==> config.mk <==
export PLATFORM = asap7
export DESIGN_NAME = display_scheduler
export DESIGN_NICKNAME = d
export VERILOG_FILES = /design/src/rtl/display_scheduler.sv
export SDC_FILE = /design/constraint.sdc
export NUM_CORES = 1
export LEC_CHECK = 0
export BUFFER_PORTS_ARGS = -buffer_cell BUFx2_ASAP7_75t_R
export CAP_MARGIN = 20
export CELL_PAD_IN_SITES_DETAIL_PLACEMENT = 0
export CELL_PAD_IN_SITES_GLOBAL_PLACEMENT = 2
export CORE_MARGIN = 1.5
export CORE_UTILIZATION = 35
export CORNER = TC
export DETAILED_ROUTE_END_ITERATION = 10
export PLACE_DENSITY = 0.95
export SETUP_SLACK_MARGIN = 40.0
export SYNTH_ARGS = -nofsm -noshare
export SYNTH_HDL_FRONTEND = slang
export SYNTH_SLANG_ARGS = --single-unit
==> constraint.sdc <==
# times in ps, capacitances in fF
create_clock -name clk -period 610 [get_ports clk]
set_input_delay 122 -clock clk [delete_from_list [all_inputs] [get_ports clk]]
set_output_delay 122 -clock clk [all_outputs]
set_load 2 [all_outputs]
==> src/rtl/display_scheduler.sv <==
// Page scheduler for the shared 8-digit display: chooses one of four 32-bit
// sources (button, timed rotation or freeze) and generates the scan-rate tick.
module display_scheduler #(
  parameter int SCAN_DIV     = 50000,
  parameter int ROTATE_TICKS = 1000,
  parameter int DEBOUNCE     = 8
) (
  input  logic        clk,
  input  logic        rst,
  input  logic [31:0] src0,
  input  logic [31:0] src1,
  input  logic [31:0] src2,
  input  logic [31:0] src3,
  input  logic [3:0]  src_valid,
  input  logic        btn_next,
  input  logic        auto_mode,
  input  logic        freeze,
  output logic [31:0] data_out,
  output logic [1:0]  page,
  output logic        page_valid,
  output logic        scan_tick
);

  localparam int DIV_W = $clog2(SCAN_DIV);
  localparam int ROT_W = (ROTATE_TICKS > 1) ? $clog2(ROTATE_TICKS) : 1;
  localparam int DEB_W = (DEBOUNCE > 1) ? $clog2(DEBOUNCE) : 1;

  localparam logic [DIV_W-1:0] DIV_LAST = DIV_W'(SCAN_DIV - 1);
  localparam logic [DIV_W-1:0] DIV_ONE  = DIV_W'(1);
  localparam logic [ROT_W-1:0] ROT_LAST = ROT_W'(ROTATE_TICKS - 1);
  localparam logic [ROT_W-1:0] ROT_ONE  = ROT_W'(1);
  localparam logic [DEB_W-1:0] DEB_LAST = DEB_W'(DEBOUNCE - 1);
  localparam logic [DEB_W-1:0] DEB_ONE  = DEB_W'(1);

  localparam logic [1:0] ST_MANUAL = 2'd0;
  localparam logic [1:0] ST_AUTO   = 2'd1;
  localparam logic [1:0] ST_FROZEN = 2'd2;

  logic [DIV_W-1:0] div_cnt;
  logic             btn_meta;
  logic             btn_sync;
  logic             deb_level;
  logic [DEB_W-1:0] stab_cnt;
  logic             deb_flip;
  logic             btn_adv;
  logic [1:0]       state;
  logic [1:0]       state_next;
  logic             leaving_frozen;
  logic [ROT_W-1:0] rot_cnt;
  logic             timeout;
  logic             active;
  logic             recover;
  logic             advance;
  logic [1:0]       page_next;
  logic [31:0]      src_sel;

  // NOTE: state is updated with non-blocking assignments so every register
  // samples pre-edge values; the async reset sits in the sensitivity list.
  always_ff @(posedge clk or negedge rst) begin
    if (!rst) begin
      div_cnt   <= '0;
      scan_tick <= 1'b0;
    end else begin
      scan_tick <= (div_cnt == DIV_LAST);
      div_cnt   <= (div_cnt == DIV_LAST) ? '0 : div_cnt + DIV_ONE;
    end
  end

  always_ff @(posedge clk or negedge rst) begin
    if (!rst) begin
      btn_meta <= 1'b0;
      btn_sync <= 1'b0;
    end else begin
      btn_meta <= btn_next;
      btn_sync <= btn_meta;
    end
  end

  // The flip happens on the sample that would bring the run length to DEBOUNCE.
  assign deb_flip = scan_tick && (btn_sync != deb_level) && (stab_cnt == DEB_LAST);
  assign btn_adv  = deb_flip && btn_sync;

  always_ff @(posedge clk or negedge rst) begin
    if (!rst) begin
      deb_level <= 1'b0;
      stab_cnt  <= '0;
    end else if (scan_tick) begin
      if (btn_sync == deb_level) begin
        stab_cnt <= '0;
      end else if (stab_cnt == DEB_LAST) begin
        deb_level <= btn_sync;
        stab_cnt  <= '0;
      end else begin
        stab_cnt <= stab_cnt + DEB_ONE;
      end
    end
  end

  // The datapath acts on the state being entered this clk, so freeze and
  // its release take effect on the very next edge.
  always_comb begin
    if (freeze)         state_next = ST_FROZEN;
    else if (auto_mode) state_next = ST_AUTO;
    else                state_next = ST_MANUAL;
  end

  always_ff @(posedge clk or negedge rst) begin
    if (!rst) state <= ST_MANUAL;
    else      state <= state_next;
  end

  assign leaving_frozen = (state == ST_FROZEN) && (state_next != ST_FROZEN);
  assign active         = (state_next != ST_FROZEN);
  assign timeout        = (state_next == ST_AUTO) && scan_tick && (rot_cnt == ROT_LAST);
  assign recover        = active && !src_valid[page] && (src_valid != 4'b0000);
  assign advance        = active && (btn_adv || timeout || recover);

  always_ff @(posedge clk or negedge rst) begin
    if (!rst) begin
      rot_cnt <= '0;
    end else if (state_next == ST_FROZEN) begin
      rot_cnt <= rot_cnt;
    end else if (state_next != ST_AUTO || advance || leaving_frozen) begin
      rot_cnt <= '0;
    end else if (scan_tick) begin
      rot_cnt <= rot_cnt + ROT_ONE;
    end
  end

  // Descending loop: the nearest valid index after cur wins; cur if none.
  function automatic logic [1:0] next_valid(input logic [1:0] cur,
                                            input logic [3:0] valid);
    logic [1:0] cand;
    next_valid = cur;
    for (int i = 3; i >= 1; i--) begin
      cand = cur + 2'(i);
      if (valid[cand]) next_valid = cand;
    end
  endfunction

  assign page_next = next_valid(page, src_valid);

  // NOTE: every always_comb output gets a value on every path (default arm),
  // otherwise synthesis infers a latch.
  always_comb begin
    case (page)
      2'd0:    src_sel = src0;
      2'd1:    src_sel = src1;
      2'd2:    src_sel = src2;
      default: src_sel = src3;
    endcase
  end

  always_ff @(posedge clk or negedge rst) begin
    if (!rst) begin
      page       <= 2'd0;
      page_valid <= 1'b0;
      data_out   <= '0;
    end else if (active) begin
      if (advance) page <= page_next;
      page_valid <= src_valid[page];
      data_out   <= src_valid[page] ? src_sel : 32'h0;
    end
  end

endmodule

==> asap7_excerpts/config.mk <==
# Some lines of asap7/config.mk
# The design's config.mk overrides what is set with ?=.
export DONT_USE_CELLS          = *x1p*_ASAP7* *xp*_ASAP7*
export DONT_USE_CELLS          += SDF* ICG*
export IO_PLACER_H             ?= M4
export IO_PLACER_V             ?= M5
export MIN_ROUTING_LAYER       ?= M2
export MIN_CLK_ROUTING_LAYER   ?= M4
export MAX_ROUTING_LAYER       ?= M7
==> asap7_excerpts/tech.lef <==
# Some lines of asap7/lef/asap7_tech_1x_201209.lef
LAYER M2
  TYPE ROUTING ;
  DIRECTION HORIZONTAL ;
  WIDTH 0.018 ;
  PITCH 0.045 0.036 ;
END M2
LAYER M3
  TYPE ROUTING ;
  DIRECTION VERTICAL ;
  PITCH 0.036 ;
  WIDTH 0.018 ;
END M3
LAYER M4
  TYPE ROUTING ;
  DIRECTION HORIZONTAL ;
  PITCH 0.048 ;
  WIDTH 0.024 ;
END M4
LAYER M5
  TYPE ROUTING ;
  DIRECTION VERTICAL ;
  PITCH 0.048 ;
  WIDTH 0.024 ;
END M5
LAYER M6
  TYPE ROUTING ;
  DIRECTION HORIZONTAL ;
  PITCH 0.064 ;
  WIDTH 0.032 ;
END M6
LAYER M7
  TYPE ROUTING ;
  DIRECTION VERTICAL ;
  PITCH 0.064 ;
  WIDTH 0.032 ;
  TYPE ROUTING ;
  DIRECTION VERTICAL ;
END M7
# Some lines of asap7/lef/asap7sc7p5t_28_R_1x_220121a.lef
SITE asap7sc7p5t
  CLASS CORE ;
  SIZE 0.054 BY 0.270 ;
END asap7sc7p5t
==> asap7_excerpts/setRC.tcl <==
# Some lines of asap7/setRC.tcl
# Resistance in kohm and capacitance in fF, per um of wire. Final timing uses extracted values instead.
set_layer_rc -layer M2 -resistance 4.62311E-02 -capacitance 1.84542E-01
set_layer_rc -layer M3 -resistance 3.63251E-02 -capacitance 1.53955E-01
set_layer_rc -layer M4 -resistance 2.03083E-02 -capacitance 1.89434E-01
set_layer_rc -layer M5 -resistance 1.93005E-02 -capacitance 1.71593E-01
set_layer_rc -layer M6 -resistance 1.18619E-02 -capacitance 1.76146E-01
set_layer_rc -layer M7 -resistance 1.25311E-02 -capacitance 1.47030E-01
set_wire_rc -signal -resistance 3.23151E-02 -capacitance 1.73323E-01
set_wire_rc -clock -resistance 5.13971E-02 -capacitance 1.44549E-01
==> asap7_excerpts/cells.lib <==
/* Parts of the Liberty data used for synthesis and timing (excerpt, values as in the source).
   Cells: for some kinds of gate, the type with the most instances after synthesis of run 1. Some
   cells of the worst setup path after synthesis of run 1 are included. Delay tables are given for
   some arcs of that path, cut to the rows and columns near its slews and loads. Where several
   tables fit an arc's edges, the slowest sets its delay; tables that set no delay on this path are
   left out. All files have the units and conditions of the first. Other cells, attributes and
   tables are omitted. */
/* asap7/lib/NLDM/asap7sc7p5t_INVBUF_RVT_TT_nldm_220122.lib.gz */
library (asap7sc7p5t_INVBUF_RVT_TT_nldm_211120) {
  delay_model : table_lookup;
  capacitive_load_unit (1,ff);
  leakage_power_unit : "1pW";
  time_unit : "1ps";
  voltage_unit : "1V";
  input_threshold_pct_fall : 50;
  input_threshold_pct_rise : 50;
  nom_temperature : 25;
  nom_voltage : 0.7;
  output_threshold_pct_fall : 50;
  output_threshold_pct_rise : 50;
  slew_lower_threshold_pct_fall : 10;
  slew_lower_threshold_pct_rise : 10;
  slew_upper_threshold_pct_fall : 90;
  slew_upper_threshold_pct_rise : 90;
  operating_conditions (PVT_0P7V_25C) {
    process : 1;
    temperature : 25;
    voltage : 0.7;
  }
  cell (INVx1_ASAP7_75t_R) {
    area : 0.04374;
    leakage_power () {
      value : 51.1588;
    }
    pin (Y) {
      direction : output;
      function : "!A";
    }
    pin (A) {
      direction : input;
      capacitance : 0.619928;
    }
  }
}
/* asap7/lib/NLDM/asap7sc7p5t_OA_RVT_TT_nldm_211120.lib.gz */
library (asap7sc7p5t_OA_RVT_TT_nldm_211120) {
  cell (OA211x2_ASAP7_75t_R) {
    area : 0.11664;
    leakage_power () {
      value : 158.446;
    }
    pin (Y) {
      direction : output;
      function : "(A1 * B * C) + (A2 * B * C)";
    }
    pin (A1) {
      direction : input;
      capacitance : 0.488092;
    }
    pin (A2) {
      direction : input;
      capacitance : 0.516908;
    }
    pin (B) {
      direction : input;
      capacitance : 0.393812;
    }
    pin (C) {
      direction : input;
      capacitance : 0.404454;
    }
  }
}
/* asap7/lib/NLDM/asap7sc7p5t_SEQ_RVT_TT_nldm_220123.lib */
library (asap7sc7p5t_SEQ_RVT_TT_nldm_220123) {
  lu_table_template (delay_template_7x7) {
    variable_1 : input_net_transition;
    variable_2 : total_output_net_capacitance;
  }
  cell (DFFASRHQNx1_ASAP7_75t_R) {
    area : 0.37908;
    leakage_power () {
      value : 288.555;
    }
    pin (QN) {
      direction : output;
      function : "IQN";
      timing () {
        related_pin : "CLK";
        timing_sense : non_unate;
        timing_type : rising_edge;
        cell_fall (delay_template_7x7) {
          index_1 ("5, 10, 20");
          index_2 ("2.88, 5.76");
          values ( \
            "67.2161, 80.6453", \
            "68.9454, 82.3745", \
            "72.3062, 85.7377" \
          );
        }
      }
    }
    pin (CLK) {
      direction : input;
      capacitance : 0.462899;
    }
    pin (D) {
      direction : input;
      capacitance : 0.561679;
    }
    pin (RESETN) {
      direction : input;
      capacitance : 0.73979;
    }
    pin (SETN) {
      direction : input;
      capacitance : 1.07945;
    }
    ff (IQN,IQNN) {
      clear : "!SETN";
      clocked_on : "CLK";
      next_state : "!D";
      preset : "!RESETN";
    }
  }
}
/* asap7/lib/NLDM/asap7sc7p5t_SIMPLE_RVT_TT_nldm_211120.lib.gz */
library (asap7sc7p5t_SIMPLE_RVT_TT_nldm_211120) {
  lu_table_template (delay_template_7x7_x1) {
    variable_1 : input_net_transition;
    variable_2 : total_output_net_capacitance;
  }
  cell (AND2x2_ASAP7_75t_R) {
    area : 0.08748;
    pin (Y) {
      direction : output;
      function : "(A * B)";
      timing () {
        related_pin : "B";
        timing_sense : positive_unate;
        timing_type : combinational;
        cell_rise (delay_template_7x7_x1) {
          index_1 ("5, 10, 20");
          index_2 ("1.44, 2.88");
          values ( \
            "19.3874, 22.9997", \
            "21.042, 24.6474", \
            "24.0901, 27.6689" \
          );
        }
      }
    }
    pin (A) {
      direction : input;
      capacitance : 0.483326;
    }
    pin (B) {
      direction : input;
      capacitance : 0.526322;
    }
  }
  cell (NAND2x1_ASAP7_75t_R) {
    area : 0.08748;
    leakage_power () {
      value : 91.2355;
    }
    pin (Y) {
      direction : output;
      function : "(!A) + (!B)";
    }
    pin (A) {
      direction : input;
      capacitance : 0.990183;
    }
    pin (B) {
      direction : input;
      capacitance : 0.990331;
    }
  }
  cell (OR3x1_ASAP7_75t_R) {
    area : 0.08748;
    pin (Y) {
      direction : output;
      function : "(A) + (B) + (C)";
      timing () {
        related_pin : "C";
        timing_sense : positive_unate;
        timing_type : combinational;
        cell_fall (delay_template_7x7_x1) {
          index_1 ("10, 20, 40");
          index_2 ("2.88, 5.76");
          values ( \
            "38.621, 48.8835", \
            "40.6799, 50.9759", \
            "44.4442, 54.7112" \
          );
        }
      }
    }
    pin (A) {
      direction : input;
      capacitance : 0.591509;
    }
    pin (B) {
      direction : input;
      capacitance : 0.553062;
    }
    pin (C) {
      direction : input;
      capacitance : 0.553348;
    }
  }
  cell (OR4x1_ASAP7_75t_R) {
    area : 0.10206;
    leakage_power () {
      value : 88.8269;
    }
    pin (Y) {
      direction : output;
      function : "(A) + (B) + (C) + (D)";
    }
    pin (A) {
      direction : input;
      capacitance : 0.596175;
    }
    pin (B) {
      direction : input;
      capacitance : 0.551855;
    }
    pin (C) {
      direction : input;
      capacitance : 0.547777;
    }
    pin (D) {
      direction : input;
      capacitance : 0.567232;
    }
  }
  cell (OR5x1_ASAP7_75t_R) {
    area : 0.11664;
    pin (Y) {
      direction : output;
      function : "(A) + (B) + (C) + (D) + (E)";
      timing () {
        related_pin : "B";
        timing_sense : positive_unate;
        timing_type : combinational;
        cell_fall (delay_template_7x7_x1) {
          index_1 ("40, 80");
          index_2 ("0.72, 1.44, 2.88");
          values ( \
            "47.8563, 52.3407, 59.5825", \
            "55.5851, 60.2643, 67.7799" \
          );
        }
      }
      timing () {
        related_pin : "E";
        timing_sense : positive_unate;
        timing_type : combinational;
        cell_fall (delay_template_7x7_x1) {
          index_1 ("20, 40");
          index_2 ("0.72, 1.44, 2.88");
          values ( \
            "48.4148, 52.9409, 60.2208", \
            "51.6454, 56.1852, 63.4548" \
          );
        }
      }
    }
    pin (A) {
      direction : input;
      capacitance : 0.516661;
    }
    pin (B) {
      direction : input;
      capacitance : 0.469667;
    }
    pin (C) {
      direction : input;
      capacitance : 0.468006;
    }
    pin (D) {
      direction : input;
      capacitance : 0.468636;
    }
    pin (E) {
      direction : input;
      capacitance : 0.505944;
    }
  }
  cell (XOR2x2_ASAP7_75t_R) {
    area : 0.16038;
    pin (Y) {
      direction : output;
      function : "(A * !B) + (!A * B)";
      timing () {
        related_pin : "B";
        timing_sense : negative_unate;
        timing_type : combinational;
        when : "A";
        cell_rise (delay_template_7x7_x1) {
          index_1 ("20, 40");
          index_2 ("1.44, 2.88, 5.76");
          values ( \
            "37.7394, 41.5295, 48.0387", \
            "43.6157, 47.4716, 53.9766" \
          );
        }
      }
    }
    pin (A) {
      direction : input;
      capacitance : 0.920837;
    }
    pin (B) {
      direction : input;
      capacitance : 0.972031;
    }
  }
}
# The excerpt's cells in the synthesized netlist of run 1
# synth_cells_by_type
cell,count,total_area_um2
INVx1,124,5.424
OA211x2,76,8.865
NAND2x1,72,6.299
DFFASRHQNx1,70,26.536
OR4x1,38,3.878
OR3x1,15,1.312
XOR2x2,10,1.604
AND2x2,10,0.875
OR5x1,4,0.467
other types (18),136,13.574
all cells,555,68.832

# Slew, load and delay along the worst setup path after synthesis of run 1
# No wires, ideal clock.
# synth_path_start
path_type,register to register
launch_clock_arrival_ps,0.0
# synth_path_arcs
cell,arc,edge_in_out,input_transition_ps,fanout,load_fF,arc_delay_ps
DFFASRHQNx1,CLK to QN,rise to fall,0.0,5,3.50,68.4
OR5x1,B to Y,fall to fall,42.1,4,2.59,58.6
OR4x1,D to Y,fall to fall,29.7,6,4.03,56.3
OR5x1,E to Y,fall to fall,36.2,3,2.47,60.8
OR3x1,C to Y,fall to fall,28.8,4,2.97,42.6
XOR2x2,B to Y,fall to rise,27.0,1,0.53,37.4
AND2x2,B to Y,rise to rise,9.3,1,0.56,18.6
# synth_path_end
arrival_time_ps,342.6
required_ps,591.2
slack_ps,248.6

==> reports/metrics.yaml, run 1 <==
outcome:
  outcome: "completed"
worst_setup_path:
  regToRegStartpoint: "page[0]"
  ff2ff_path_depth: 5
  worstPathArrival_ps: 295
  rrSetupSlack_ps: 213
  worstPathRequired_ps: 488
  cp-end-kind: "output pin"
  path_class: "flip-flop to output pin"
  timing.rr.end: "data_out[3]"
  cp-start-kind: "flip-flop"
  crit_fanout: 37
route:
  ant_nets: 0
  wl_m4_um: 158
  avgRoutedWirePerCell_um: 1.96
  drcViolationCount: 0
  wl_m3_um: 803
  dr.max_layer_used: "M5"
  drt-m2-wl_um: 602
  vias_per_cell: 6.52
  vias: 5747
  drtIter0Drc: 140
  firstDrtPassIters: 4
  wirelength_mm: 1.73
clock_tree:
  cts-root-buf: "BUFx4"
  cts_tree: "done"
  cts_buffers: 9
  clock-sinks: 70
  postCtsHoldBufs: 0
  htreeDepth: 3
  cts_setup_buffers: 0
  clockBufferDepth: 2
  cts_resized: 0
  worstSkewPairLatency_ps: 63
  clkSlewWorstSetupHoldPaths_ps: 23
flow_run:
  cap_violations: 0
place:
  detailedPlace.worstSlack_ps: 180
  hpwlAfterDp_mm: 1.34
  place_area_sq_um: 85.2
  routabilityCongestion: 0.558
  port_buffers: 172
die:
  initial_utilization_pct: 35.7
  die_w_um: 17.0
  dieHeight_um: 17.0
  io_pins: 173
  core_sq_um: 193
  dieArea_sq_um: 290
  num_rows: 51
yosys:
  synthTopCellsByArea: "DFFASRHQNx1, OA211x2, NAND2x1"
  synth_top_area_share_pct: 38.6
  ys_types: 27
  syn_avg_cell_area_sq_um: 0.124
  ys_warn_count: 1
  ys_seq_area_share_pct: 38.6
  synthCells: 555
  synth.largest_area_cell: "DFFASRHQNx1"
  ys_seq_elements: 70
  syn_area_sq_um: 68.8
final_layout:
  utilization_pct: 45.2
  fin_nets: 912
  area_growth_syn_to_layout_pct: 26.4
  layout_common_cells: "BUFx2, INVx1, OA211x2, NAND2x1"
  final_cell_area_sq_um: 87.0
  n_fill_cell: 1066
  antenna_cells: 0
  layout_commonest_cell: "BUFx2"
  drive_above_1_share_pct: 40.0
global_route:
  grt_use_total_pct: 7.19
  grt_pass1_wl_mm: 2.69
  overflow: 0
  grt_max_degree: 86
  grt_pass1_vias: 5631
power_and_ir_drop:
  p_int_mw: 0.374
  power_switching_mw: 0.270
  clockPowerShare_pct: 14.8
  p_comb_share_pct: 56.8
  leakage_nw: 60.3
  seqPwrFrac_pct: 28.4
  vdd_drop_max_mv: 2.69
  p_per_area_nw_per_um2: 7410
  sw_frac_of_total_pct: 41.9
worst_hold_path:
  hold_class: "flip-flop to flip-flop"
  holdCritStartpoint: "btn_meta"
  whs_path_depth: 1
  holdPathEnd: "btn_sync"
timing:
  skew_ps: 4.15
  slew_violations: 0
  relSlewSlack_pct: 22.1
  holdWs_ps: 46.1
  finalHoldViolCount: 0
  fin_crit_sh_pct: 68.4
  fmax_mhz: 2400
  min_period_ps: 417
  final.setup.tns_ps: 0
  worst_pin_slew_ps: 249
  rsz0062_at_grt: "no"
  setup_viol: 0
  postLayoutSetupSlackWorst_ps: 193
==> state kept, by name (all words and copies together), names as in the netlist <==
signal	flops
state	2
deb_level	1
rot_cnt	10
div_cnt	16
data_out	32
page	2
btn_sync	1
scan_tick	1
stab_cnt	3
btn_meta	1
page_valid	1
==> power groups by stage <==
stage / logic [mW] / clock network, mW / registers (mW)
after CTS: 0.369 / 0.0974 / 0.183
after floorplan: 0.296 / 0 / 0.180
after global placement: 0.366 / 0 / 0.186
after detailed placement: 0.369 / 0 / 0.186
final: 0.366 / 0.0956 / 0.183
after global routing: 0.388 / 0.102 / 0.186
==> cell usage after synthesis <==
cell and count:
INVx1 124, OA211x2 76, NAND2x1 72, DFFASRHQNx1 70
OAI21x1 41, BUFx2 38, OR4x1 38, OR3x1 15
AND2x2 10, NOR2x1 10, XOR2x2 10, AO21x1 8
OA21x2 8, OR2x2 8, AND3x1 5, AO221x1 5
OR5x1 4, XNOR2x2 3, AND4x1 2, AND5x1 1
AO32x1 1, AOI211x1 1, AOI21x1 1, OA22x2 1
OA31x2 1, OAI22x1 1, TIEHIx1 1
==> worst max-delay path by stage <==
| stage | from | end | slack (ps) | cells after the start |
|---|---|---|---|---|
| 6_report | page[1] | page[1] | 193 | 2 |
| 5_1_grt | page[1] | page[1] | 173 | 2 |
| 4_1_cts | page[1] | page[1] | 192 | 2 |
| 3_5_place_dp | freeze | page[0] | 180 | 8 |
| 3_3_place_gp | freeze | page[0] | 185 | 8 |
| 2_1_floorplan | div_cnt[0] | div_cnt[14] | 249 | 6 |
==> per-layer routing <==
layer  vias to the layer above  GRT usage (%)
M3                         354           14.0
M4                         141           2.73
M6                           0              0
M5                           0           3.83
M2                        3026           14.8
M7                           -              0
M1                        2226              -
==> worst max-delay path: stages, from the launching register on <==
cell         delay, ps
DFFASRHQNx1         63
INVx1              102
BUFx2               53
==> per-stage QoR <==
stage / power, mW / instances
final: 0.645 / 882
after global routing: 0.676 / 882
after CTS: 0.650 / 882
after detailed placement: 0.555 / 866
after global placement: 0.552 / 866
after floorplan: 0.476 / 624
==> cells by family (layout without fill, tap and decap cells) <==
family | Yosys count | after routing | share of synthesized area (%)
simple gates | 165 | 165 | 22.0
flops | 70 | 70 | 38.6
xor+xnor | 13 | 13 | 3.03
other cells | 1 | 70 | 0.0635
compound gates | 144 | 144 | 24.4
buf+inv | 162 | 318 | 11.9
==> area by class of cell <==
type	count	area (sq um)	share of cell area, %
multi-input combinational	322	34.1	39.2
sequential	70	26.5	30.5
timing repair buffer	178	13.1	15.1
inverter	124	5.44	6.25
tie	70	3.06	3.52
tap	102	2.97	3.42
clock buffer	14	1.62	1.86
clock inverter	2	0.160	0.184
Note: power is estimated with default switching activity, not from simulation.
==> inputs of run 2 (changes only) <==
--- a/config.mk
+++ b/config.mk
@@ -5,15 +5,16 @@
 export SDC_FILE = /design/constraint.sdc
 export NUM_CORES = 1
 export LEC_CHECK = 0
+export ABC_AREA = 1
 export BUFFER_PORTS_ARGS = -buffer_cell BUFx2_ASAP7_75t_R
 export CAP_MARGIN = 20
 export CELL_PAD_IN_SITES_DETAIL_PLACEMENT = 0
 export CELL_PAD_IN_SITES_GLOBAL_PLACEMENT = 2
 export CORE_MARGIN = 1.5
-export CORE_UTILIZATION = 35
+export CORE_UTILIZATION = 30
 export CORNER = TC
 export DETAILED_ROUTE_END_ITERATION = 10
-export PLACE_DENSITY = 0.95
+export PLACE_DENSITY = 0.88
 export SETUP_SLACK_MARGIN = 40.0
 export SYNTH_ARGS = -nofsm -noshare
 export SYNTH_HDL_FRONTEND = slang
==> constraint.sdc (replaced) <==
# times in ps, capacitances in fF
create_clock -name clk -period 340 [get_ports clk]
set_input_delay 68 -clock clk [delete_from_list [all_inputs] [get_ports clk]]
set_output_delay 68 -clock clk [all_outputs]
set_load 2 [all_outputs]
==> run 2 against run 1 <==
  * Synthesized cell count fell by 15%
  * Total power rose by 70%
  * Highest routed layer unchanged
  * Hold slack got worse by 29 ps
  * Register-to-register slack got worse by 160 ps
  * Flip-flop and latch count did not move
  * Clock skew rose by 0.30 ps
  * Clock-buffer cell count fell by 2
  * Routed wire length rose by 4.2%
  * Critical path depth rose by 1
  * Combinational power rose by 69%
  * Sequential power rose by 69%
==> reports/metrics.yaml, run 2 <==
outcome:
  outcome: "completed"
place:
  port_buffers: 172
  hpwlAfterDp_mm: 1.43
  routabilityCongestion: 0.556
final_layout:
  seq_area_sq_um: 26.5
  n_fill_cell: 1116
  layout_common_cells: "BUFx2, INVx1, DFFASRHQNx1, TIEHIx1, NAND2x1"
  area_growth_syn_to_layout_pct: 32.1
  reg.largest.list: "data_out (32), div_cnt (16), rot_cnt (10)"
  largest_register_ffs: 32
  antenna_cells: 0
  drive_above_1_share_pct: 35.1
  fin_nets: 865
  multi_input_area_sq_um: 34.5
  largest_register: "data_out"
  layout_commonest_cell: "BUFx2"
power_and_ir_drop:
  leakage_nw: 59.4
  p_per_area_nw_per_um2: 12400
  total_power_mw: 1.10
  vdd_drop_max_mv: 3.68
clock_tree:
  worstSkewPairLatency_ps: 64
  htreeDepth: 3
  clkSlewWorstSetupHoldPaths_ps: 24
  clockBufferDepth: 2
  cts_buffers: 9
  clock-sinks: 70
  cts-root-buf: "BUFx4"
  cts_tree: "done"
die:
  die_w_um: 17.9
  core_sq_um: 217
  num_rows: 54
  dieHeight_um: 17.9
  dieArea_sq_um: 321
  io_pins: 173
  initial_utilization_pct: 30.8
global_route:
  grt_use_total_pct: 6.63
  grt_pass1_wl_mm: 2.73
  grt_max_degree: 52
  overflow: 0
  grt_pass1_vias: 5094
yosys:
  ys.flop_type: "DFFASRHQNx1"
  ys_seq_area_share_pct: 39.7
  synth_top_area_share_pct: 39.7
  async_flop_share_pct: 100
  yosys-top-cells-count: "INVx1, DFFASRHQNx1, NAND2x1"
  syn_area_sq_um: 66.9
  synth.largest_area_cell: "DFFASRHQNx1"
  synthTopCellsByArea: "DFFASRHQNx1, AO22x1, NAND2x1"
  ys_seq_elements: 70
  yosysMostFrequentCell: "INVx1"
  syn_avg_cell_area_sq_um: 0.143
  ys_warn_count: 1
  synthCells: 469
  ys_types: 33
route:
  wirelength_mm: 1.80
  ant_nets: 0
  avgRoutedWirePerCell_um: 2.14
  firstDrtPassIters: 3
  vias: 5390
  vias_per_cell: 6.41
  drtIter0Drc: 131
  drcViolationCount: 0
timing:
  final.setup.tns_ps: 0
  fmax_mhz: 3470
  relSlewSlack_pct: 64.9
  fin_crit_sh_pct: 84.8
  min_period_ps: 288
  rsz0062_at_grt: "yes"
  skew_ps: 4.45
  finalHoldViolCount: 0
  worst_pin_slew_ps: 112
  setup_viol: 0
  slew_violations: 0
worst_setup_path:
  path_class: "flip-flop to output pin"
  cp-end-kind: "output pin"
  worstPathRequired_ps: 272
  cp-start-kind: "flip-flop"
  slowest_stage: "DFFASRHQNx1"
  worstPathCellList: "BUFx3, INVx1, BUFx2"
  worstPathArrival_ps: 220
  crit_fanout: 4
  ff2ff_path_depth: 9
  max_stage_delay_ps: 79
worst_hold_path:
  hold_class: "input port to async pin"
flow_run:
  cap_violations: 0
-- run 2: cell type report --
| type | instances | area share (%) |
|---|---|---|
| Clock buffer | 12 | 1.55 |
| Clock inverter | 4 | 0.396 |
| Inverter | 83 | 4.36 |
| Multi-Input combinational cell | 292 | 39.0 |
| Sequential cell | 70 | 30.0 |
| Tap cell | 108 | 3.57 |
| Tie cell | 70 | 3.47 |
| Timing Repair Buffer | 202 | 17.6 |
-- run 2: final timing paths --
check                           start          to  slack [ps]
max                         scan_tick   scan_tick          52
min                               rst  rot_cnt[2]          17
max reg2reg                rot_cnt[1]     page[0]          52
min reg2reg                  btn_meta    btn_sync          46
max in group asynchronous         rst    state[0]         225
min in group clk             btn_next    btn_meta          20
-- run 2: metal layers --
| layer | wire length [um] | share of wire (%) | GRT usage [%] | up-vias |
|---|---|---|---|---|
| M7 | 0 | 0 | 0 | - |
| M6 | 0 | 0 | 0 | 0 |
| M5 | 92 | 5.1 | 2.55 | 0 |
| M4 | 214 | 12 | 2.84 | 81 |
| M3 | 786 | 44 | 12.1 | 326 |
| M2 | 709 | 39 | 15.2 | 2950 |
| M1 | - | - | - | 2033 |
-- run 2: per-stage QoR --
step | hold WS (ps) | setup WS [ps] | utilization [%] | area (sq um) | instances
floorplan | 46.6 | 52.9 | - | 69.9 | 538
global placement | 46.8 | 22.7 | 39.1 | 85.1 | 810
detailed placement | 46.9 | 14.6 | 39.1 | 85.1 | 810
CTS | 0.101 | 42.4 | 40.3 | 87.5 | 833
global route | 14.4 | 36.3 | 40.6 | 88.3 | 841
finish | 17.3 | 51.6 | 40.6 | 88.3 | 841
-- run 2: cell families after synthesis --
family | Yosys count | share of synthesized area (%)
AOI/OAI and AO/OA | 131 | 25.8
xor gates and xnor gates | 17 | 4.08
buffers and inverters | 106 | 8.83
DFF | 70 | 39.7
other | 1 | 0.0654
and+or+nand+nor | 144 | 21.6
-- run 2: timing repair --
item / 4_1_cts / 5_1_grt
gates cloned: 0 / 0
pin swaps: 1 / 13
endpoints found under the hold margin: 0 / 1
setup endpoints to repair: 35 / 14
hold buffers: 0 / 1
setup buffers: 7 / 7
gates resized for setup: 1 / 3
-- run 2: where the power goes --
group	switching, mW	total [mW]	internal [mW]
Sequential	0.0396	0.310	0.270
Combinational	0.338	0.617	0.278
Clock	0.0920	0.170	0.0784
Total	0.470	1.10	0.627
-- run 2: critical path: cells and delay by family (launching register included) --
| kind | cells | cell delay [ps] |
|---|---|---|
| buffers and inverters | 3 | 77 |
| DFF | 1 | 79 |
==> inputs of run 3 (changes only) <==
--- a/config.mk
+++ b/config.mk
@@ -5,16 +5,16 @@
 export SDC_FILE = /design/constraint.sdc
 export NUM_CORES = 1
 export LEC_CHECK = 0
-export ABC_AREA = 1
+export ABC_AREA = 0
 export BUFFER_PORTS_ARGS = -buffer_cell BUFx2_ASAP7_75t_R
 export CAP_MARGIN = 20
 export CELL_PAD_IN_SITES_DETAIL_PLACEMENT = 0
 export CELL_PAD_IN_SITES_GLOBAL_PLACEMENT = 2
 export CORE_MARGIN = 1.5
-export CORE_UTILIZATION = 30
+export CORE_UTILIZATION = 32
 export CORNER = TC
 export DETAILED_ROUTE_END_ITERATION = 10
-export PLACE_DENSITY = 0.88
+export PLACE_DENSITY = 0.91
 export SETUP_SLACK_MARGIN = 40.0
 export SYNTH_ARGS = -nofsm -noshare
 export SYNTH_HDL_FRONTEND = slang
==> constraint.sdc (replaced) <==
# times in ps, capacitances in fF
create_clock -name clk -period 280 [get_ports clk]
set_input_delay 56 -clock clk [delete_from_list [all_inputs] [get_ports clk]]
set_output_delay 56 -clock clk [all_outputs]
set_load 2 [all_outputs]
==> run 3 against run 2 <==
  * The flow now finishes with violations (setup timing)
  * Clock-buffer cell count decreased by 2
  * Flip-flop and latch count did not move
  * Combinational power is 60% higher
  * Non-clock buffer count rose by 67
  * Utilization increased by 5.8 points
  * First-iteration DRC count decreased by 15%
  * Critical endpoint is now div_cnt[14]
  * Register-to-register slack got worse by 81 ps
  * Routed wire length grew 9.0%
==> reports/metrics.yaml, run 3 (synthesized netlist as in run 1, its figures left out) <==
route:
  vias: 6134
  ant_nets: 0
  wirelength_mm: 1.97
  firstDrtPassIters: 2
  drtIter0Drc: 112
  vias_per_cell: 6.28
  avgRoutedWirePerCell_um: 2.01
  drcViolationCount: 0
die:
  dieArea_sq_um: 312
  initial_utilization_pct: 32.9
  io_pins: 173
  core_sq_um: 209
  dieHeight_um: 17.7
  die_w_um: 17.7
  num_rows: 53
timing:
  rsz0062_at_grt: "yes"
  skew_ps: 4.08
  finalHoldViolCount: 0
  relSlewSlack_pct: 53.8
  fin_crit_sh_pct: 110
  fmax_mhz: 3240
  postLayoutSetupSlackWorst_ps: -29.1
  setup_viol: 47
  min_period_ps: 309
  worst_pin_slew_ps: 148
  holdWs_ps: 7.09
  slew_violations: 0
outcome:
  outcome: "complete, but fails checks"
  violations: "setup timing"
final_layout:
  drive_above_1_share_pct: 47.0
  seq_area_sq_um: 26.5
  largest_register: "data_out"
  fin_nets: 1003
  n_fill_cell: 1183
  layout_common_cells: "BUFx2, INVx1, OA211x2, NAND2x1"
  largest_register_ffs: 32
  reg.largest.list: "data_out (32), div_cnt (16), rot_cnt (10)"
  multi_input_area_sq_um: 34.2
  antenna_cells: 0
  area_growth_syn_to_layout_pct: 41.4
  layout_commonest_cell: "BUFx2"
worst_setup_path:
  path_class: "flip-flop to flip-flop"
  timing.critical_path.from: "div_cnt[4]"
  worstPathArrival_ps: 358
  regToRegStartpoint: "div_cnt[4]"
  timing.rr.end: "div_cnt[14]"
  rrSetupSlack_ps: -29
  cp-start-kind: "flip-flop"
  worstPathRequired_ps: 329
  cp-end-kind: "flip-flop"
  crit_fanout: 4
  ff2ff_path_depth: 6
  crit_end: "div_cnt[14]"
clock_tree:
  clkSlewWorstSetupHoldPaths_ps: 25
  cts_buffers: 9
  cts-root-buf: "BUFx4"
  clock-sinks: 70
  htreeDepth: 3
  clockBufferDepth: 2
  cts_tree: "done"
  worstSkewPairLatency_ps: 64
global_route:
  overflow: 0
  grt_use_total_pct: 7.46
  grt_max_degree: 71
  grt_pass1_vias: 5654
  grt_pass1_wl_mm: 2.93
power_and_ir_drop:
  p_per_area_nw_per_um2: 16300
  total_power_mw: 1.59
  vdd_drop_max_mv: 5.69
  leakage_nw: 80.1
place:
  port_buffers: 172
  detailedPlace.worstSlack_ps: -29.2
  routabilityCongestion: 0.536
  hpwlAfterDp_mm: 1.44
flow_run:
  cap_violations: 0
worst_hold_path:
  hold_class: "input port to flip-flop"
[run 3: stage by stage]
step	std cells	utilization, %	area, sq um	setup TNS [ps]
floorplan	624	-	73.1	-229
global placement	930	43.6	91.2	-344
detailed placement	930	43.6	91.2	-338
CTS	966	45.8	95.9	-399
global route	977	46.5	97.3	-822
finish	977	46.5	97.3	-485
[run 3: cell type report]
class,count,area share (%)
clock inverters,6,0.569
flip-flops and latches,70,27.3
multi-input cells,322,35.2
inverters,124,5.71
tie cells,70,3.15
well taps,106,3.18
clock buffers,10,1.12
repair buffers,269,23.8
[run 3: worst min path at each step]
stage	slack, ps	cells past startpoint	from	endpoint
floorplan	35	0	rst	btn_meta
global placement	49	1	btn_meta	btn_sync
detailed placement	49	1	btn_meta	btn_sync
CTS	3	2	btn_next	btn_meta
global route	1	2	btn_next	btn_meta
finish	7	2	btn_next	btn_meta
[run 3: timing repair]
item	in CTS	in global routing
setup endpoints to repair	59	59
hold buffers	1	0
gates cloned	5	1
gates resized for setup	33	12
pin swaps	13	6
setup buffers	14	10
endpoints found under the hold margin	1	0
[run 3: metal layers]
| layer | track usage (%) | vias up | wire length (um) |
|---|---|---|---|
| M1 | - | 2408 | - |
| M2 | 16.1 | 3234 | 727 |
| M3 | 13.5 | 349 | 851 |
| M4 | 3.35 | 143 | 204 |
| M5 | 3.94 | 0 | 182 |
| M6 | 0 | 0 | 0 |
| M7 | 0 | - | 0 |
[run 3: where the power goes]
part	total (mW)	internal, mW	switching [mW]
registers	0.395	0.334	0.0608
clock network	0.203	0.0814	0.122
logic	0.990	0.519	0.470
[run 3: critical path, stage by stage (launching register included)]
cell and delay [ps]:
DFFASRHQNx1 63, OR5x1 54, OR4x1 39, OR5x1 43, OR3x1 39, XOR2x2 37, AND2x2 19
